<file path="config.mk">
export PLATFORM = asap7
export DESIGN_NAME = down_counter_timer_flat
export DESIGN_NICKNAME = d
export VERILOG_FILES = /design/src/rtl/down_counter_timer_if.sv /design/src/rtl/down_counter_timer.sv /design/src/flat_wrapper.sv
export SDC_FILE = /design/constraint.sdc
export NUM_CORES = 1
export LEC_CHECK = 0
export BUFFER_PORTS_ARGS = -buffer_cell BUFx2_ASAP7_75t_R
export CELL_PAD_IN_SITES_DETAIL_PLACEMENT = 0
export CELL_PAD_IN_SITES_GLOBAL_PLACEMENT = 1
export CORE_MARGIN = 0.75
export CORE_UTILIZATION = 41
export CORNER = BC
export DETAILED_ROUTE_END_ITERATION = 8
export PLACE_DENSITY = 0.83
export SYNTH_ARGS = -nofsm -noshare
export SYNTH_HDL_FRONTEND = slang
export SYNTH_SLANG_ARGS = --single-unit
</file>
<file path="constraint.sdc">
# times in ps, capacitances in fF
create_clock -name CLK -period 170 [get_ports CLK]
set_input_delay 8.5 -clock CLK [delete_from_list [all_inputs] [get_ports CLK]]
set_output_delay 8.5 -clock CLK [all_outputs]
set_load 0.5 [all_outputs]
</file>
<file path="src/rtl/down_counter_timer_if.sv">
// Control and status bundle for the loadable down-counter timer.
// The master issues load/decrement strobes, and the slave reports the count and flags.
interface down_counter_timer_if #(
    parameter int WIDTH = 16
);
    logic             load;
    logic [WIDTH-1:0] load_value;
    logic             dec;
    logic             reload_en;
    logic [WIDTH-1:0] O;
    logic             zero;
    logic             busy;
    logic             done;

    modport master (
        output load, load_value, dec, reload_en,
        input  O, zero, busy, done
    );

    modport slave (
        input  load, load_value, dec, reload_en,
        output O, zero, busy, done
    );
endinterface

</file>
<file path="src/rtl/down_counter_timer.sv">
// Loadable down-counter with a one-cycle terminal-count pulse and optional auto-reload.
// The count only reaches 0 in IDLE, so the decrement can never wrap.
module down_counter_timer #(
    parameter int               WIDTH = 16,
    parameter logic [WIDTH-1:0] INIT  = '0
) (
    input  logic                 CLK,
    input  logic                 ASYNCRESETN,
    down_counter_timer_if.slave  bus
);
    typedef enum logic {
        IDLE = 1'b0,
        RUN  = 1'b1
    } state_t;

    state_t           state;
    logic [WIDTH-1:0] count;
    logic [WIDTH-1:0] reload_value;
    logic             done_q;

    // NOTE: all state is updated with non-blocking assignments so every register samples pre-edge values.
    always_ff @(posedge CLK or negedge ASYNCRESETN) begin
        if (!ASYNCRESETN) begin
            count        <= INIT;
            reload_value <= '0;
            state        <= IDLE;
            done_q       <= 1'b0;
        end else begin
            done_q <= 1'b0;
            if (bus.load) begin
                // A load wins over dec and cancels any terminal event in this cycle.
                count        <= bus.load_value;
                reload_value <= bus.load_value;
                state        <= (bus.load_value != '0) ? RUN : IDLE;
            end else if (state == RUN && bus.dec) begin
                if (count == WIDTH'(1)) begin
                    done_q <= 1'b1;
                    if (bus.reload_en) begin
                        count <= reload_value;
                    end else begin
                        count <= '0;
                        state <= IDLE;
                    end
                end else begin
                    count <= count - WIDTH'(1);
                end
            end
        end
    end

    assign bus.O    = count;
    assign bus.zero = (count == '0);
    assign bus.busy = (state == RUN);
    assign bus.done = done_q;
endmodule

</file>
<file path="src/flat_wrapper.sv">
// flat-port wrapper written by rule: the top's interface ports become plain ports
module down_counter_timer_flat 
#(
    parameter int               WIDTH = 16,
    parameter logic [WIDTH-1:0] INIT  = '0
)
  (CLK, ASYNCRESETN, bus_load, bus_load_value, bus_dec, bus_reload_en, bus_O, bus_zero, bus_busy, bus_done);
  down_counter_timer_if #(.WIDTH(WIDTH)) bus_i ();
  input  logic CLK;
  input  logic ASYNCRESETN;
  input wire logic [$bits(bus_i.load)-1:0] bus_load;
  input wire logic [$bits(bus_i.load_value)-1:0] bus_load_value;
  input wire logic [$bits(bus_i.dec)-1:0] bus_dec;
  input wire logic [$bits(bus_i.reload_en)-1:0] bus_reload_en;
  output wire logic [$bits(bus_i.O)-1:0] bus_O;
  output wire logic [$bits(bus_i.zero)-1:0] bus_zero;
  output wire logic [$bits(bus_i.busy)-1:0] bus_busy;
  output wire logic [$bits(bus_i.done)-1:0] bus_done;
  assign bus_i.load = bus_load;
  assign bus_i.load_value = bus_load_value;
  assign bus_i.dec = bus_dec;
  assign bus_i.reload_en = bus_reload_en;
  assign bus_O = bus_i.O;
  assign bus_zero = bus_i.zero;
  assign bus_busy = bus_i.busy;
  assign bus_done = bus_i.done;
  down_counter_timer #(.WIDTH(WIDTH), .INIT(INIT)) u_core (.CLK(CLK), .ASYNCRESETN(ASYNCRESETN), .bus(bus_i));
endmodule
</file>
<file path="asap7_excerpts/config.mk">
# Excerpt of asap7/config.mk
# The design's config.mk overrides what is set with ?=.
export DONT_USE_CELLS          = *x1p*_ASAP7* *xp*_ASAP7*
export DONT_USE_CELLS          += SDF* ICG*
export IO_PLACER_H             ?= M4
export IO_PLACER_V             ?= M5
export MIN_ROUTING_LAYER       ?= M2
export MIN_CLK_ROUTING_LAYER   ?= M4
export MAX_ROUTING_LAYER       ?= M7
</file>
<file path="asap7_excerpts/tech.lef">
# Excerpt of asap7/lef/asap7_tech_1x_201209.lef
LAYER M2
  TYPE ROUTING ;
  DIRECTION HORIZONTAL ;
  WIDTH 0.018 ;
  PITCH 0.045 0.036 ;
END M2
LAYER M3
  TYPE ROUTING ;
  DIRECTION VERTICAL ;
  PITCH 0.036 ;
  WIDTH 0.018 ;
END M3
LAYER M4
  TYPE ROUTING ;
  DIRECTION HORIZONTAL ;
  PITCH 0.048 ;
  WIDTH 0.024 ;
END M4
LAYER M5
  TYPE ROUTING ;
  DIRECTION VERTICAL ;
  PITCH 0.048 ;
  WIDTH 0.024 ;
END M5
LAYER M6
  TYPE ROUTING ;
  DIRECTION HORIZONTAL ;
  PITCH 0.064 ;
  WIDTH 0.032 ;
END M6
LAYER M7
  TYPE ROUTING ;
  DIRECTION VERTICAL ;
  PITCH 0.064 ;
  WIDTH 0.032 ;
  TYPE ROUTING ;
  DIRECTION VERTICAL ;
END M7
# Excerpt of asap7/lef/asap7sc7p5t_28_R_1x_220121a.lef
SITE asap7sc7p5t
  CLASS CORE ;
  SIZE 0.054 BY 0.270 ;
END asap7sc7p5t
</file>
<file path="asap7_excerpts/setRC.tcl">
# Excerpt of asap7/setRC.tcl
# kohm/um and fF/um, for estimates until the routed wires are extracted.
set_layer_rc -layer M2 -resistance 4.62311E-02 -capacitance 1.84542E-01
set_layer_rc -layer M3 -resistance 3.63251E-02 -capacitance 1.53955E-01
set_layer_rc -layer M4 -resistance 2.03083E-02 -capacitance 1.89434E-01
set_layer_rc -layer M5 -resistance 1.93005E-02 -capacitance 1.71593E-01
set_layer_rc -layer M6 -resistance 1.18619E-02 -capacitance 1.76146E-01
set_layer_rc -layer M7 -resistance 1.25311E-02 -capacitance 1.47030E-01
set_wire_rc -signal -resistance 3.23151E-02 -capacitance 1.73323E-01
set_wire_rc -clock -resistance 5.13971E-02 -capacitance 1.44549E-01
</file>
<file path="asap7_excerpts/cells.lib">
/* Parts of the Liberty data used for synthesis and timing (excerpt, values as in the source).
   Cells: for some kinds of gate, the type with the most instances after synthesis of the first run.
   Some cells of the worst setup path after synthesis of the first run are included. Delay tables
   are given for some arcs of that path, cut to the rows and columns near its slews and loads. Of an
   arc's conditions, only those that set its delay on the path are kept. All files have the units
   and conditions of the first. Other cells, attributes and tables are omitted. */
/* asap7/lib/NLDM/asap7sc7p5t_AO_RVT_FF_nldm_211120.lib.gz */
library (asap7sc7p5t_AO_RVT_FF_nldm_211120) {
  delay_model : table_lookup;
  capacitive_load_unit (1,ff);
  leakage_power_unit : "1pW";
  time_unit : "1ps";
  voltage_unit : "1V";
  input_threshold_pct_fall : 50;
  input_threshold_pct_rise : 50;
  nom_temperature : 0;
  nom_voltage : 0.77;
  output_threshold_pct_fall : 50;
  output_threshold_pct_rise : 50;
  slew_lower_threshold_pct_fall : 10;
  slew_lower_threshold_pct_rise : 10;
  slew_upper_threshold_pct_fall : 90;
  slew_upper_threshold_pct_rise : 90;
  operating_conditions (PVT_0P77V_0C) {
    process : 1;
    temperature : 0;
    voltage : 0.77;
  }
  lu_table_template (delay_template_7x7_x1) {
    variable_1 : input_net_transition;
    variable_2 : total_output_net_capacitance;
  }
  cell (AO21x1_ASAP7_75t_R) {
    area : 0.08748;
    leakage_power () {
      value : 82.0151;
    }
    pin (Y) {
      direction : output;
      function : "(A1 * A2) + (B)";
      max_capacitance : 46.08;
    }
    pin (A1) {
      direction : input;
      capacitance : 0.620008;
    }
    pin (A2) {
      direction : input;
      capacitance : 0.634173;
    }
    pin (B) {
      direction : input;
      capacitance : 0.634463;
    }
  }
  cell (AO221x1_ASAP7_75t_R) {
    area : 0.1458;
    pin (Y) {
      direction : output;
      function : "(A1 * A2) + (B1 * B2) + (C)";
      max_capacitance : 46.08;
      timing () {
        related_pin : "A1";
        timing_sense : positive_unate;
        timing_type : combinational;
        when : "(A2 * !B1 * !B2 * !C)";
        cell_rise (delay_template_7x7_x1) {
          index_1 ("5, 10");
          index_2 ("0.72, 1.44");
          values ( \
            "19.8954, 22.4486", \
            "21.2331, 23.7897" \
          );
        }
      }
    }
    pin (A1) {
      direction : input;
      capacitance : 0.524398;
    }
    pin (A2) {
      direction : input;
      capacitance : 0.490212;
    }
    pin (B1) {
      direction : input;
      capacitance : 0.570435;
    }
    pin (B2) {
      direction : input;
      capacitance : 0.537586;
    }
    pin (C) {
      direction : input;
      capacitance : 0.534412;
    }
  }
}
/* asap7/lib/NLDM/asap7sc7p5t_INVBUF_RVT_FF_nldm_220122.lib.gz */
library (asap7sc7p5t_INVBUF_RVT_FF_nldm_211120) {
  cell (INVx1_ASAP7_75t_R) {
    area : 0.04374;
    leakage_power () {
      value : 32.6162;
    }
    pin (Y) {
      direction : output;
      function : "!A";
      max_capacitance : 46.08;
    }
    pin (A) {
      direction : input;
      capacitance : 0.683716;
    }
  }
}
/* asap7/lib/NLDM/asap7sc7p5t_OA_RVT_FF_nldm_211120.lib.gz */
library (asap7sc7p5t_OA_RVT_FF_nldm_211120) {
  lu_table_template (delay_template_7x7_x1) {
    variable_1 : input_net_transition;
    variable_2 : total_output_net_capacitance;
  }
  cell (OA21x2_ASAP7_75t_R) {
    area : 0.10206;
    pin (Y) {
      direction : output;
      function : "(A1 * B) + (A2 * B)";
      max_capacitance : 92.16;
      timing () {
        related_pin : "B";
        timing_sense : positive_unate;
        timing_type : combinational;
        when : "(A1 * !A2)";
        cell_rise (delay_template_7x7_x1) {
          index_1 ("5, 10");
          index_2 ("1.44, 2.88, 5.76");
          values ( \
            "16.2206, 18.7715, 23.1502", \
            "17.1387, 19.688, 24.067" \
          );
        }
      }
    }
    pin (A1) {
      direction : input;
      capacitance : 0.618357;
    }
    pin (A2) {
      direction : input;
      capacitance : 0.64849;
    }
    pin (B) {
      direction : input;
      capacitance : 0.636321;
    }
  }
}
/* asap7/lib/NLDM/asap7sc7p5t_SIMPLE_RVT_FF_nldm_211120.lib.gz */
library (asap7sc7p5t_SIMPLE_RVT_FF_nldm_250407) {
  lu_table_template (delay_template_7x7) {
    variable_1 : input_net_transition;
    variable_2 : total_output_net_capacitance;
  }
  cell (AND4x2_ASAP7_75t_R) {
    area : 0.11664;
    pin (Y) {
      direction : output;
      function : "(A * B * C * D)";
      max_capacitance : 92.16;
      timing () {
        related_pin : "B";
        timing_sense : positive_unate;
        timing_type : combinational;
        cell_rise (delay_template_7x7) {
          index_1 ("10, 20, 40");
          index_2 ("1.44, 2.88");
          values ( \
            "26.0284, 29.3006", \
            "28.0405, 31.3066", \
            "31.7898, 35.1173" \
          );
        }
      }
    }
    pin (A) {
      direction : input;
      capacitance : 0.656848;
    }
    pin (B) {
      direction : input;
      capacitance : 0.613642;
    }
    pin (C) {
      direction : input;
      capacitance : 0.611367;
    }
    pin (D) {
      direction : input;
      capacitance : 0.629098;
    }
  }
  cell (AND5x2_ASAP7_75t_R) {
    area : 0.2916;
    pin (Y) {
      direction : output;
      function : "(A * B * C * D * E)";
      max_capacitance : 368.64;
      timing () {
        related_pin : "E";
        timing_sense : positive_unate;
        timing_type : combinational;
        cell_rise (delay_template_7x7) {
          index_1 ("10, 20");
          index_2 ("5.76, 11.52");
          values ( \
            "36.7176, 45.8078", \
            "37.9501, 47.04" \
          );
        }
      }
    }
    pin (A) {
      direction : input;
      capacitance : 1.08663;
    }
    pin (B) {
      direction : input;
      capacitance : 1.0386;
    }
    pin (C) {
      direction : input;
      capacitance : 1.07039;
    }
    pin (D) {
      direction : input;
      capacitance : 1.03709;
    }
    pin (E) {
      direction : input;
      capacitance : 1.02537;
    }
  }
}
/* asap7/lib/NLDM/asap7sc7p5t_SEQ_RVT_FF_nldm_220123.lib */
library (asap7sc7p5t_SEQ_RVT_FF_nldm_220123) {
  lu_table_template (delay_template_7x7) {
    variable_1 : input_net_transition;
    variable_2 : total_output_net_capacitance;
  }
  cell (DFFASRHQNx1_ASAP7_75t_R) {
    area : 0.37908;
    leakage_power () {
      value : 190.671;
    }
    pin (QN) {
      direction : output;
      function : "IQN";
      max_capacitance : 46.08;
      timing () {
        related_pin : "CLK";
        timing_sense : non_unate;
        timing_type : rising_edge;
        cell_rise (delay_template_7x7) {
          index_1 ("5, 10");
          index_2 ("2.88, 5.76");
          values ( \
            "46.3054, 55.9834", \
            "47.8334, 57.5094" \
          );
        }
      }
    }
    pin (CLK) {
      direction : input;
      capacitance : 0.503152;
    }
    pin (D) {
      direction : input;
      capacitance : 0.623429;
    }
    pin (RESETN) {
      direction : input;
      capacitance : 0.802909;
    }
    pin (SETN) {
      direction : input;
      capacitance : 1.16446;
    }
    ff (IQN,IQNN) {
      clear : "!SETN";
      clocked_on : "CLK";
      next_state : "!D";
      preset : "!RESETN";
    }
  }
}
</file>
---- Cells and area after synthesis of the first run, for the excerpt's cell types ----
instances and area
  cell type         count  area of all instances (um^2)
  DFFASRHQNx1       34     12.889
  INVx1             31     1.356
  AO21x1            19     1.662
  OA21x2            13     1.327
  AO221x1           7      1.021
  AND4x2            6      0.700
  AND5x2            1      0.292
  other types (25)  99     10.264
  total             210    29.510

---- Cell delays on the worst setup path before layout of the first run ----
Ideal clock, no wire load.
launch
  path kind ............................... reg-to-reg
  launch clock arrival .................... 0.0 ps
arcs
  cell type    pins       transitions   slew at the input (ps)  fanout  load (fF)  arc delay (ps)  arrival at the output (ps)
  DFFASRHQNx1  CLK to QN  rise to rise  0.0                     6       4.26       49.4            49.4
  AND4x2       B to Y     rise to rise  35.3                    4       2.80       34.0            83.4
  AND5x2       E to Y     rise to rise  16.7                    4       3.89       34.6            118.0
  AND2x4       B to Y     rise to rise  19.7                    4       2.31       17.5            135.5
  AO221x1      A1 to Y    rise to rise  7.8                     1       0.64       20.3            155.9
  OA21x2       B to Y     rise to rise  9.3                     1       0.62       15.6            171.4
end of the path
  arrival time ............................ 171.4 ps
  data required time ...................... 155.3 ps
  setup slack ............................. -16.1 ps

==> summary.txt, run 1 <==
Synth
  • #FFs+latches synth: 34
  • Yosys synthesis warning count: 1
  • Synth Cell Area: 29.51 µm²
  • Area share of the largest cell type after synthesis: 43.68%
  • Avg Cell Area, Syn: 0.1405 µm²
  • Synth cell types: 32
  • Synth top area cells: DFFASRHQNx1 (44%), AO21x1 (5.6%), AND2x2 (5.0%), XNOR2x2 (4.9%), INVx1 (4.6%)
  • Register area share after synthesis: 43.68%
  • Area leader, netlist: DFFASRHQNx1
  • Synthesized instance count: 210

Global routing
  • GRT overflow: 0
  • Gr usage total: 9.021%
  • Vias in the first global route: 2429
  • Largest net degree at the start of global routing: 35
  • First-pass GRT wire length: 1137 µm

Route
  • 1st-iter DRT viols: 37
  • Antenna viol nets, final: 0
  • Vias: 2521
  • TritonRoute pass-1 iters: 3
  • Post-route DRC: 0
  • Vias per inst: 6.209
  • Routed WL: 693 µm
  • Wirelength per Cell: 1.707 µm

Layout
  • Final net count: 365
  • Most common cell after layout, fill and taps aside: BUFx2
  • P&R area growth vs syn: 39.28%
  • Layout cell share with drive strength beyond 1: 48.84%
  • Cell area after layout: 41.10 µm²
  • Fin cells: 406
  • Number of inserted diodes: 0
  • Most frequent cells in the layout: BUFx2 (70), BUFx3 (36), DFFASRHQNx1 (34), TIEHIx1 (34), INVx1 (31)

Run status
  • Violated checks: negative setup slack
  • Outcome: finished, violations left

Timing
  • Slew margin rel.: 65.40%
  • Final Setup Violations: 14
  • RSZ-0062 raised after global routing: true
  • Final hold vios: 0
  • FMAX: 5488 MHz
  • Fin. max-slew vios: 0
  • Crit path time final: 182.2 ps
  • Worst Tran Pin Value: 110.7 ps
  • Tcrit/Tclk final: 107.2%
  • Final WS setup: -12.22 ps
  • Clock skew: 2.747 ps

Critical path
  • Crit. End Element: register
  • Worst r2r path cells: 6
  • Setup CP Type: reg -> reg
  • Worst-path fanout max: 4
  • Reg-to-reg slack, setup: -12 ps
  • Worst reg2reg startpoint: u_core.bus.O[7]$_DFFE_PN0P_
  • Worst reg2reg path endpoint: u_core.bus.O[13]$_DFFE_PN0P_
  • Worst path required time: 195 ps
  • Arr. time, crit path: 207 ps
  • Setup crit start kind: register

CTS
  • Sink Count: 34
  • Worst skew pair latency: 37 ps
  • CTS tree: built
  • CTS clk-pin slew, worst paths: 22 ps
  • TritonCTS Buffers: 5
  • Root buffer cell: BUFx2
  • Clk buf depth: 2
  • H-tree Lvls: 2

Placed design
  • Worst slack, placed: -8.053 ps
  • Placed inst area: 37.50 µm²
  • Buffers on Ports: 39
  • DP Cell Count: 363
  • GP Congestion: 0.5832
  • Post-detail-place hpwl: 512.9 µm

Power and ir drop
  • Overall power: 692.9 µW
  • VDD IR max: 3.998 mV
  • Leakage: 0.02108 µW
  • Pwr/cell area: 16860 nW/µm²

Floorplanning
  • Ports: 40
  • Die Y: 9.983 µm
  • Die width: 9.983 µm
  • Num rows: 31
  • Core Box Area: 70.51 µm²
  • Die area: 99.66 µm²
  • Initial Util: 41.85%

Hold path
  • Hold Path Class: in -> reg
  • Worst Hold Path Cells: 3
  • Hold endpoint: u_core.reload_value[15]$_DFFE_PN0P_
  • HP Start: bus_load

Job
  • Max cap viols: 0
[through the flow]
| step | setup TNS (ps) | hold slack (ps) | util [%] |
|---|---|---|---|
| finish | -97.65 | 2.672 | 58.29 |
| CTS | -93.97 | 2.357 | 57.88 |
| floorplan | -26.11 | -8.404 | - |
| global route | -140.2 | 2.194 | 58.29 |
| global placement | -10.89 | 23.69 | 53.18 |
| detailed placement | -38.20 | 23.94 | 53.18 |
[state kept, by name (all words and copies together), names as in the netlist]
register and count:
u_core.bus.done 1, u_core.bus.busy 1, u_core.reload_value 16, u_core.bus.O 16
[cell usage after synthesis]
cell type and instances:
AND2x2 17, AND2x4 1, AND3x1 11, AND3x4 1, AND4x1 10, AND4x2 6
AND5x1 1, AND5x2 1, AO21x1 19, AO221x1 7, AO32x1 2, AOI211x1 2
AOI21x1 4, BUFx2 6, BUFx3 2, BUFx6f 1, DFFASRHQNx1 34, INVx1 31
INVx2 3, NAND2x1 5, NOR2x1 3, OA211x2 1, OA21x2 13, OAI21x1 7
OAI22x1 1, OR2x2 2, OR3x1 3, OR4x1 4, OR4x2 1, OR5x1 1
TIEHIx1 1, XNOR2x2 9
[per-layer routing]
metal | track usage (%) | share of wire (%) | vias to the layer above | wire length (µm)
M6 | 0 | 0 | 0 | 0
M1 | - | - | 962 | -
M7 | 0 | 0 | - | 0
M3 | 18.06 | 50 | 179 | 345
M2 | 21.14 | 37 | 1357 | 254
M4 | 2.386 | 10 | 23 | 71
M5 | 2.403 | 3.0 | 0 | 21
[kinds of logic after synthesis]
group / Yosys count / synth area share [%]
other: 1 / 0.1482
AND/OR/NAND/NOR: 67 / 22.73
XOR/XNOR: 9 / 4.891
buffers and inverters: 43 / 7.757
flip-flops: 34 / 43.68
AO/OA/AOI/OAI: 56 / 20.80
[critical path, stage by stage, from the launching register on]
cell and delay (ps):
DFFASRHQNx1 49, BUFx3 17, AND4x2 30, AND4x1 26, XNOR2x2 25, OA21x2 13
OAI21x1 8
[report_power, final]
group          leakage (µW)  switching, µW  internal [µW]
Combinational        0.0168            115            140
Sequential          0.00398           17.1            272
Clock              0.000304           94.5           54.7
[how the worst max path moves through the flow]
stage                                            start                      endpoint  slack, ps  cells after the start
after floorplan           u_core.bus.O[12]$_DFFE_PN0P_  u_core.bus.O[12]$_DFFE_PN0P_         -7                      5
after global placement     u_core.bus.O[3]$_DFFE_PN0P_  u_core.bus.O[12]$_DFFE_PN0P_         -4                      5
after detailed placement   u_core.bus.O[3]$_DFFE_PN0P_  u_core.bus.O[12]$_DFFE_PN0P_         -8                      5
after CTS                  u_core.bus.O[5]$_DFFE_PN0P_                      bus_zero        -11                      4
after global routing       u_core.bus.O[5]$_DFFE_PN0P_                      bus_zero        -15                      4
final                      u_core.bus.O[7]$_DFFE_PN0P_  u_core.bus.O[13]$_DFFE_PN0P_        -12                      6
[repair_timing]
action / 4_1_cts / 5_1_grt
pin swaps: 4 / 9
hold buffers: 25 / 0
setup buffers: 9 / 2
hold endpoints to repair: 60 / 0
setup endpoints to repair: 15 / 18
resized for setup: 4 / 3
[layout make-up]
class,count,area [µm²]
Sequential cell,34,12.89
Tap cell,62,1.808
Multi-Input combinational cell,132,14.55
Tie cell,34,1.487
Clock buffer,7,0.5103
Inverter,34,1.531
Timing Repair Buffer,103,8.325
Fill cell,403,29.41
Note: power is estimated with default switching activity, not from simulation.
==> inputs of run 2 (changes only) <==
ABC_AREA = 1   (was unset)
PLACE_DENSITY = unset   (was 0.83)
PLACE_DENSITY_LB_ADDON = 0.1   (was unset)
TNS_END_PERCENT = 20   (was unset)
==> run 2 against run 1 <==
  * The flow finishes with violations (negative hold slack, negative setup slack)
  * Largest power group is now combinational cells
  * Die area rose by 15%
  * Final area up 16%
  * Sequential share of layout area down 4.3 points
  * Fmax rose by 5.1%
  * Power is 23% higher
  * Clock power rose by 50%
  * Final cell count up 16%
  * Global-route usage up 0.11 points
  * Via count grew 9.1%
  * Synthesized cell count increased by 26%
  * Clock skew grew 0.32 ps
  * Wire length increased by 14%
==> summary.txt, run 2 <==
Timing
  • Final WS setup: -3.332 ps (+8.888 ps)
  • Fin. max-slew vios: 0 (unchanged)
  • Final Setup Violations: 7 (-7)
  • Final hold vios: 7 (+7)
  • Tcrit/Tclk final: 102.0% (-5.2 points)
  • Crit path time final: 173.3 ps (-8.888 ps)
  • Slew margin rel.: 64.10% (-1.3 points)
  • Worst Tran Pin Value: 114.9 ps (+4.166 ps)
  • RSZ-0062 raised after global routing: true
  • FMAX: 5769 MHz (+5.1%)
  • Clock skew: 3.069 ps (+0.3224 ps)
  • WHS: -2.827 ps (-5.499 ps)

Power and ir drop
  • Pwr/cell area: 17890 nW/µm² (+6.1%)
  • VDD IR max: 5.652 mV (+41%)
  • Leakage: 0.02472 µW (+17%)

Route
  • Wirelength per Cell: 1.681 µm (-1.5%)
  • Post-route DRC: 0 (unchanged)
  • Antenna viol nets, final: 0 (unchanged)
  • TritonRoute pass-1 iters: 4 (+1)
  • Vias per inst: 5.851 (-5.8%)
  • 1st-iter DRT viols: 23 (-38%)
  • Routed WL: 790 µm (+14%)
  • Vias: 2750 (+9.1%)

Floorplanning
  • Die area: 114.9 µm² (+15%)
  • Initial Util: 42.62% (+0.77 points)
  • Ports: 40 (unchanged)
  • Num rows: 33 (+6.5%)
  • Die Y: 10.72 µm (+7.4%)
  • Die width: 10.72 µm (+7.4%)
  • Core Box Area: 81.79 µm² (+16%)

Synth
  • #FFs+latches synth: 34 (unchanged)
  • Yosys synthesis warning count: 1 (unchanged)
  • Area share of the largest cell type after synthesis: 36.97% (-6.7 points)
  • Top-count cell post-synth: INVx1
  • Area leader, netlist: DFFASRHQNx1
  • Post-synth top cells: INVx1 (38), DFFASRHQNx1 (34), NOR2x1 (28), AOI21x1 (24), NAND2x1 (23)
  • Synthesized instance count: 264 (+26%)
  • Synth top area cells: DFFASRHQNx1 (37%), AOI21x1 (8.0%), NOR2x1 (7.0%), OAI21x1 (6.0%), NAND2x1 (5.8%)
  • Synth Cell Area: 34.86 µm² (+18%)
  • Synth cell types: 26 (-19%)
  • Synth Flop Type: DFFASRHQNx1
  • Avg Cell Area, Syn: 0.1320 µm² (-6.0%)
  • Synth async-reset ratio: 100.0% (unchanged)
  • Register area share after synthesis: 36.97% (-6.7 points)

Critical path
  • Slowest stage cell, crit path: DFFASRHQNx1
  • Crit-path cells: NAND2x2, BUFx6f, NOR3x2, NAND2x2, NOR3x2, AOI21x1, AOI21x1
  • CP bufs+invs: 1 (unchanged)
  • CP max stage delay: 53 ps (+4 ps)
  • Reg-to-reg slack, setup: -3 ps (+9 ps)
  • Setup crit start kind: register
  • Arr. time, crit path: 207 ps (about the same)
  • Crit. End Element: register
  • Setup CP Type: reg -> reg
  • Worst path required time: 204 ps (+9 ps)
  • Cell family with most CP delay: simple AND/OR/NAND/NOR gates
  • Worst-path fanout max: 8 (+4)
  • Worst r2r path cells: 7 (+1)
  • Worst reg2reg path endpoint: u_core.bus.O[12]$_DFFE_PN0P_
  • Worst reg2reg startpoint: u_core.bus.O[3]$_DFFE_PN0P_

Global routing
  • GRT overflow: 0 (unchanged)
  • Vias in the first global route: 2710 (+12%)
  • First-pass GRT wire length: 1285 µm (+13%)
  • M4 usage: 2.345% (-0.041 points)
  • M2 GRT Util: 21.27% (+0.13 points)
  • Grt M3 use: 18.51% (+0.45 points)
  • GRT busiest layer: M2
  • Largest net degree at the start of global routing: 35 (unchanged)
  • Gr usage total: 9.127% (+0.11 points)

Run status
  • Violated checks: negative hold slack, negative setup slack
  • Outcome: finished, violations left

Placed design
  • Buffers on Ports: 39 (unchanged)
  • GP Congestion: 0.5555 (-4.7%)
  • Post-detail-place hpwl: 575.6 µm (+12%)
  • Placed inst area: 42.60 µm² (+14%)
  • DP Cell Count: 418 (+15%)

CTS
  • Sink Count: 34 (unchanged)
  • CTS tree: built
  • Worst skew pair latency: 38 ps (about the same)
  • Clk buf depth: 2 (unchanged)
  • CTS clk-pin slew, worst paths: 24 ps (+2 ps)
  • H-tree Lvls: 2 (unchanged)
  • Root buffer cell: BUFx2
  • TritonCTS Buffers: 5 (unchanged)

Layout
  • Number of inserted diodes: 0 (unchanged)
  • Layout cell share with drive strength beyond 1: 43.07% (-5.8 points)
  • Most frequent cells in the layout: BUFx2 (63), BUFx3 (42), INVx1 (38)
  • P&R area growth vs syn: 36.80%
  • Final net count: 424 (+16%)
  • Cell area after layout: 47.69 µm² (+16%)
  • Most common cell after layout, fill and taps aside: BUFx2
  • Fin cells: 470 (+16%)

Hold path
  • Hold Path Class: in -> async

Job
  • Max cap viols: 0 (unchanged)
[run 2: cell types whose count changed in the layout (fill, tap and decap cells not counted), sizes merged, moves of 4 or more]
cell / delta
INV: +12
NOR3: +11
AND4: -15
NAND2: +26
AND2: +4
AO221: -7
OA21: -13
OA211: +5
AOI21: +20
XNOR2: -9
OAI21: +11
AND3: -9
NOR2: +31
[run 2: worst max-delay path by stage]
stage,start,to,slack [ps],cells after the start
6_report,u_core.bus.O[3]$_DFFE_PN0P_,u_core.bus.O[12]$_DFFE_PN0P_,-3,7
3_3_place_gp,u_core.bus.O[3]$_DFFE_PN0P_,u_core.bus.busy$_DFFE_PN0P_,-1,6
3_5_place_dp,u_core.bus.O[3]$_DFFE_PN0P_,u_core.bus.O[13]$_DFFE_PN0P_,-3,6
5_1_grt,u_core.bus.O[9]$_DFFE_PN0P_,u_core.bus.O[15]$_DFFE_PN0P_,-11,8
4_1_cts,u_core.bus.O[4]$_DFFE_PN0P_,bus_zero,-4,5
2_1_floorplan,u_core.bus.O[0]$_DFFE_PN0P_,u_core.bus.O[9]$_DFFE_PN0P_,-2,7
[run 2: per-layer routing]
layer  routed length (µm)  up-vias
M4                     52       39
M5                     26        0
M3                    394      121
M6                      0        0
M7                      0        -
M2                    315     1512
M1                      -     1078
[run 2: cell families after synthesis]
kind of cell,count (synthesis),synth area share (%)
AO/OA/AOI/OAI,68,21.41
XOR/XNOR,1,0.5019
buffers and inverters,52,7.486
flip-flops,34,36.97
other,1,0.1255
AND/OR/NAND/NOR,108,33.50
[run 2: layout make-up]
type / instances / area, µm²
fillers: 478 / 34.10
multi-input cells: 177 / 19.74
flip-flops and latches: 34 / 12.89
repair buffers: 105 / 8.602
inverters: 46 / 2.158
well taps: 66 / 1.925
tie cells: 34 / 1.487
clock buffers: 8 / 0.8894
[run 2: what timing repair did]
item                                    in CTS  in global routing
setup buffers                               23                  1
gates resized for setup                      9                  3
hold buffers                                20                  0
endpoints found under the setup margin      10                 18
hold endpoints to repair                    67                  0
pin swaps                                   19                  8
[run 2: through the flow]
stage / setup WS, ps / hold slack [ps] / power [µW] / setup TNS [ps] / utilization [%]
floorplan: -2.086 / -8.404 / 497.6 / -5.486 / -
global placement: -1.365 / 25.44 / 582.6 / -2.582 / 52.09
detailed placement: -2.508 / 25.72 / 583.0 / -4.871 / 52.09
CTS: -4.145 / 0.3071 / 852.3 / -16.75 / 58.02
global route: -10.67 / 2.245 / 883.0 / -106.8 / 58.31
finish: -3.332 / -2.827 / 853.4 / -15.17 / 58.31
[run 2: where the power goes]
part | switching [µW] | internal (µW)
clock | 106 | 119
combinational | 184 | 152
sequential | 21.1 | 272
total | 311 | 542
==> inputs of run 3 (changes only) <==
CORE_MARGIN = unset   (was 0.75)
==> run 3 against run 2 <==
  * The run still ends with negative hold slack, negative setup slack unresolved
  * Largest cell class unchanged
  * Register-to-register slack about the same
  * Final cell count did not move
  * Count of clock-buffer cells in the layout unchanged
  * Wire length increased by 2.7%
==> summary.txt, run 3 (synthesized netlist as in run 2, its figures left out) <==
Timing
  • Clock skew: 4.413 ps (+1.344 ps)
  • RSZ-0062 raised after global routing: true
  • Tcrit/Tclk final: 102.5% (+0.59 points)
  • Final WS setup: -4.328 ps (-0.9957 ps)
  • FMAX: 5736 MHz (-0.57%)
  • Worst Tran Pin Value: 114.7 ps (-0.1733 ps)
  • WHS: -1.699 ps (+1.127 ps)
  • Final Setup Violations: 11 (+4)
  • Crit path time final: 174.3 ps (+0.9957 ps)
  • Slew margin rel.: 64.16% (about the same)
  • Final hold vios: 2 (-5)
  • Fin. max-slew vios: 0 (unchanged)

Route
  • Vias: 2735 (-0.55%)
  • 1st-iter DRT viols: 53 (+130%)
  • TritonRoute pass-1 iters: 4 (unchanged)
  • M2 Routed Length: 317 µm (+0.63%)
  • Max Used Layer: M5
  • Vias per inst: 5.819 (-0.55%)
  • M3 wire len: 404 µm (+2.5%)
  • Post-route DRC: 0 (unchanged)
  • WL M4: 58 µm (+12%)
  • Antenna viol nets, final: 0 (unchanged)
  • Wirelength per Cell: 1.726 µm (+2.7%)
  • Routed WL: 811 µm (+2.7%)

Layout
  • FF+latch area: 12.89 µm² (unchanged)
  • Fin cells: 470 (unchanged)
  • Cell area after layout: 47.39 µm² (-0.64%)
  • Final net count: 424 (unchanged)
  • Layout cell share with drive strength beyond 1: 42.08% (-0.99 points)
  • Most frequent cells in the layout: BUFx2 (64), BUFx3 (43), INVx1 (38)
  • Number of inserted diodes: 0 (unchanged)
  • Fill count: 522 (+9.2%)
  • P&R area growth vs syn: 35.93%
  • Most common cell after layout, fill and taps aside: BUFx2
  • Area occupied by multi-input gates: 19.51 µm² (-1.2%)

Placed design
  • GP Congestion: 0.5379 (-3.2%)
  • Placed inst area: 42.78 µm² (+0.41%)
  • Buffers on Ports: 39 (unchanged)
  • DP Cell Count: 420 (+0.48%)
  • Post-detail-place hpwl: 600.5 µm (+4.3%)

CTS
  • CTS tree: built
  • Worst skew pair latency: 39 ps (about the same)
  • H-tree Lvls: 2 (unchanged)
  • Root buffer cell: BUFx2
  • Clk buf depth: 2 (unchanged)
  • CTS clk-pin slew, worst paths: 23 ps (about the same)
  • Sink Count: 34 (unchanged)
  • TritonCTS Buffers: 5 (unchanged)

Global routing
  • Vias in the first global route: 2713 (+0.11%)
  • Largest net degree at the start of global routing: 35 (unchanged)
  • GRT overflow: 0 (unchanged)
  • First-pass GRT wire length: 1296 µm (+0.86%)
  • Gr usage total: 8.262% (-0.86 points)

Floorplanning
  • Num rows: 33 (unchanged)
  • Initial Util: 42.62% (unchanged)
  • Core Box Area: 81.79 µm² (unchanged)
  • Die width: 11.22 µm (+4.7%)
  • Die area: 125.9 µm² (+9.5%)
  • Ports: 40 (unchanged)
  • Die Y: 11.22 µm (+4.7%)

Critical path
  • Setup CP Type: reg -> out
  • Arr. time, crit path: 166 ps (-42 ps)
  • Worst-path fanout max: 3 (-5)
  • Setup crit start kind: register
  • Worst path required time: 162 ps (-43 ps)
  • Crit. End Element: output pin

Hold path
  • Hold Path Class: in -> async

Job
  • Max cap viols: 0 (unchanged)

Power and ir drop
  • Pwr/cell area: 17770 nW/µm² (-0.70%)
  • Leakage: 0.02435 µW (-1.5%)
  • Overall power: 842.0 µW (-1.3%)
  • VDD IR max: 5.303 mV (-6.2%)

Run status
  • Violated checks: negative hold slack, negative setup slack
  • Outcome: finished, violations left
[run 3: critical path: stages, from the launching register on]
cell,delay [ps]
DFFASRHQNx1,51
AND4x2,33
NAND2x2,8
INVx2,7
AND3x1,17
BUFx3,12
[run 3: what timing repair did]
item / 4_1_cts / 5_1_grt
pin swaps: 11 / 13
hold buffers: 20 / 0
endpoints found under the hold margin: 67 / 0
resized for setup: 4 / 2
setup endpoints to repair: 7 / 18
setup buffers: 17 / 5
[run 3: routing by layer]
metal | global-route usage [%] | vias up
M7 | 0 | -
M2 | 19.09 | 1484
M4 | 2.034 | 39
M1 | - | 1079
M3 | 16.91 | 133
M6 | 0 | 0
M5 | 2.145 | 0
[run 3: final cells by class]
class	count	area share, %
Timing Repair Buffer	105	18.09
Clock buffer	8	1.785
Multi-Input combinational cell	177	41.17
Tie cell	34	3.138
Tap cell	66	4.062
Sequential cell	34	27.20
Inverter	46	4.554
[run 3: path summary, 6_finish.rpt]
kind / slack (ps) / start / endpoint / cells past startpoint
worst max-delay path: -4 / u_core.bus.O[6]$_DFFE_PN0P_ / bus_zero / 5
worst min-delay path: -2 / ASYNCRESETN / u_core.reload_value[3]$_DFFE_PN0P_ / 2
worst max register to register: -3 / u_core.bus.O[6]$_DFFE_PN0P_ / u_core.bus.O[3]$_DFFE_PN0P_ / 6
worst min register to register: 49 / u_core.reload_value[13]$_DFFE_PN0P_ / u_core.reload_value[13]$_DFFE_PN0P_ / 2
max in group asynchronous: 148 / ASYNCRESETN / u_core.reload_value[5]$_DFFE_PN0P_ / 2
min in group CLK: 5 / bus_load_value[15] / u_core.bus.O[15]$_DFFE_PN0P_ / 5
[run 3: stage by stage]
step | utilization, % | worst slack, ps | TNS [ps]
after floorplan | - | -2.086 | -5.486
after global placement | 52.30 | 3.585 | 0
after detailed placement | 52.30 | 0.2093 | 0
after CTS | 57.25 | -7.054 | -29.65
after global routing | 57.93 | -11.97 | -106.6
final | 57.93 | -4.328 | -18.63
[run 3: power by group]
group,total (µW),switching (µW),internal [µW]
Clock,216,103,113
Combinational,332,181,151
Sequential,294,22.4,272
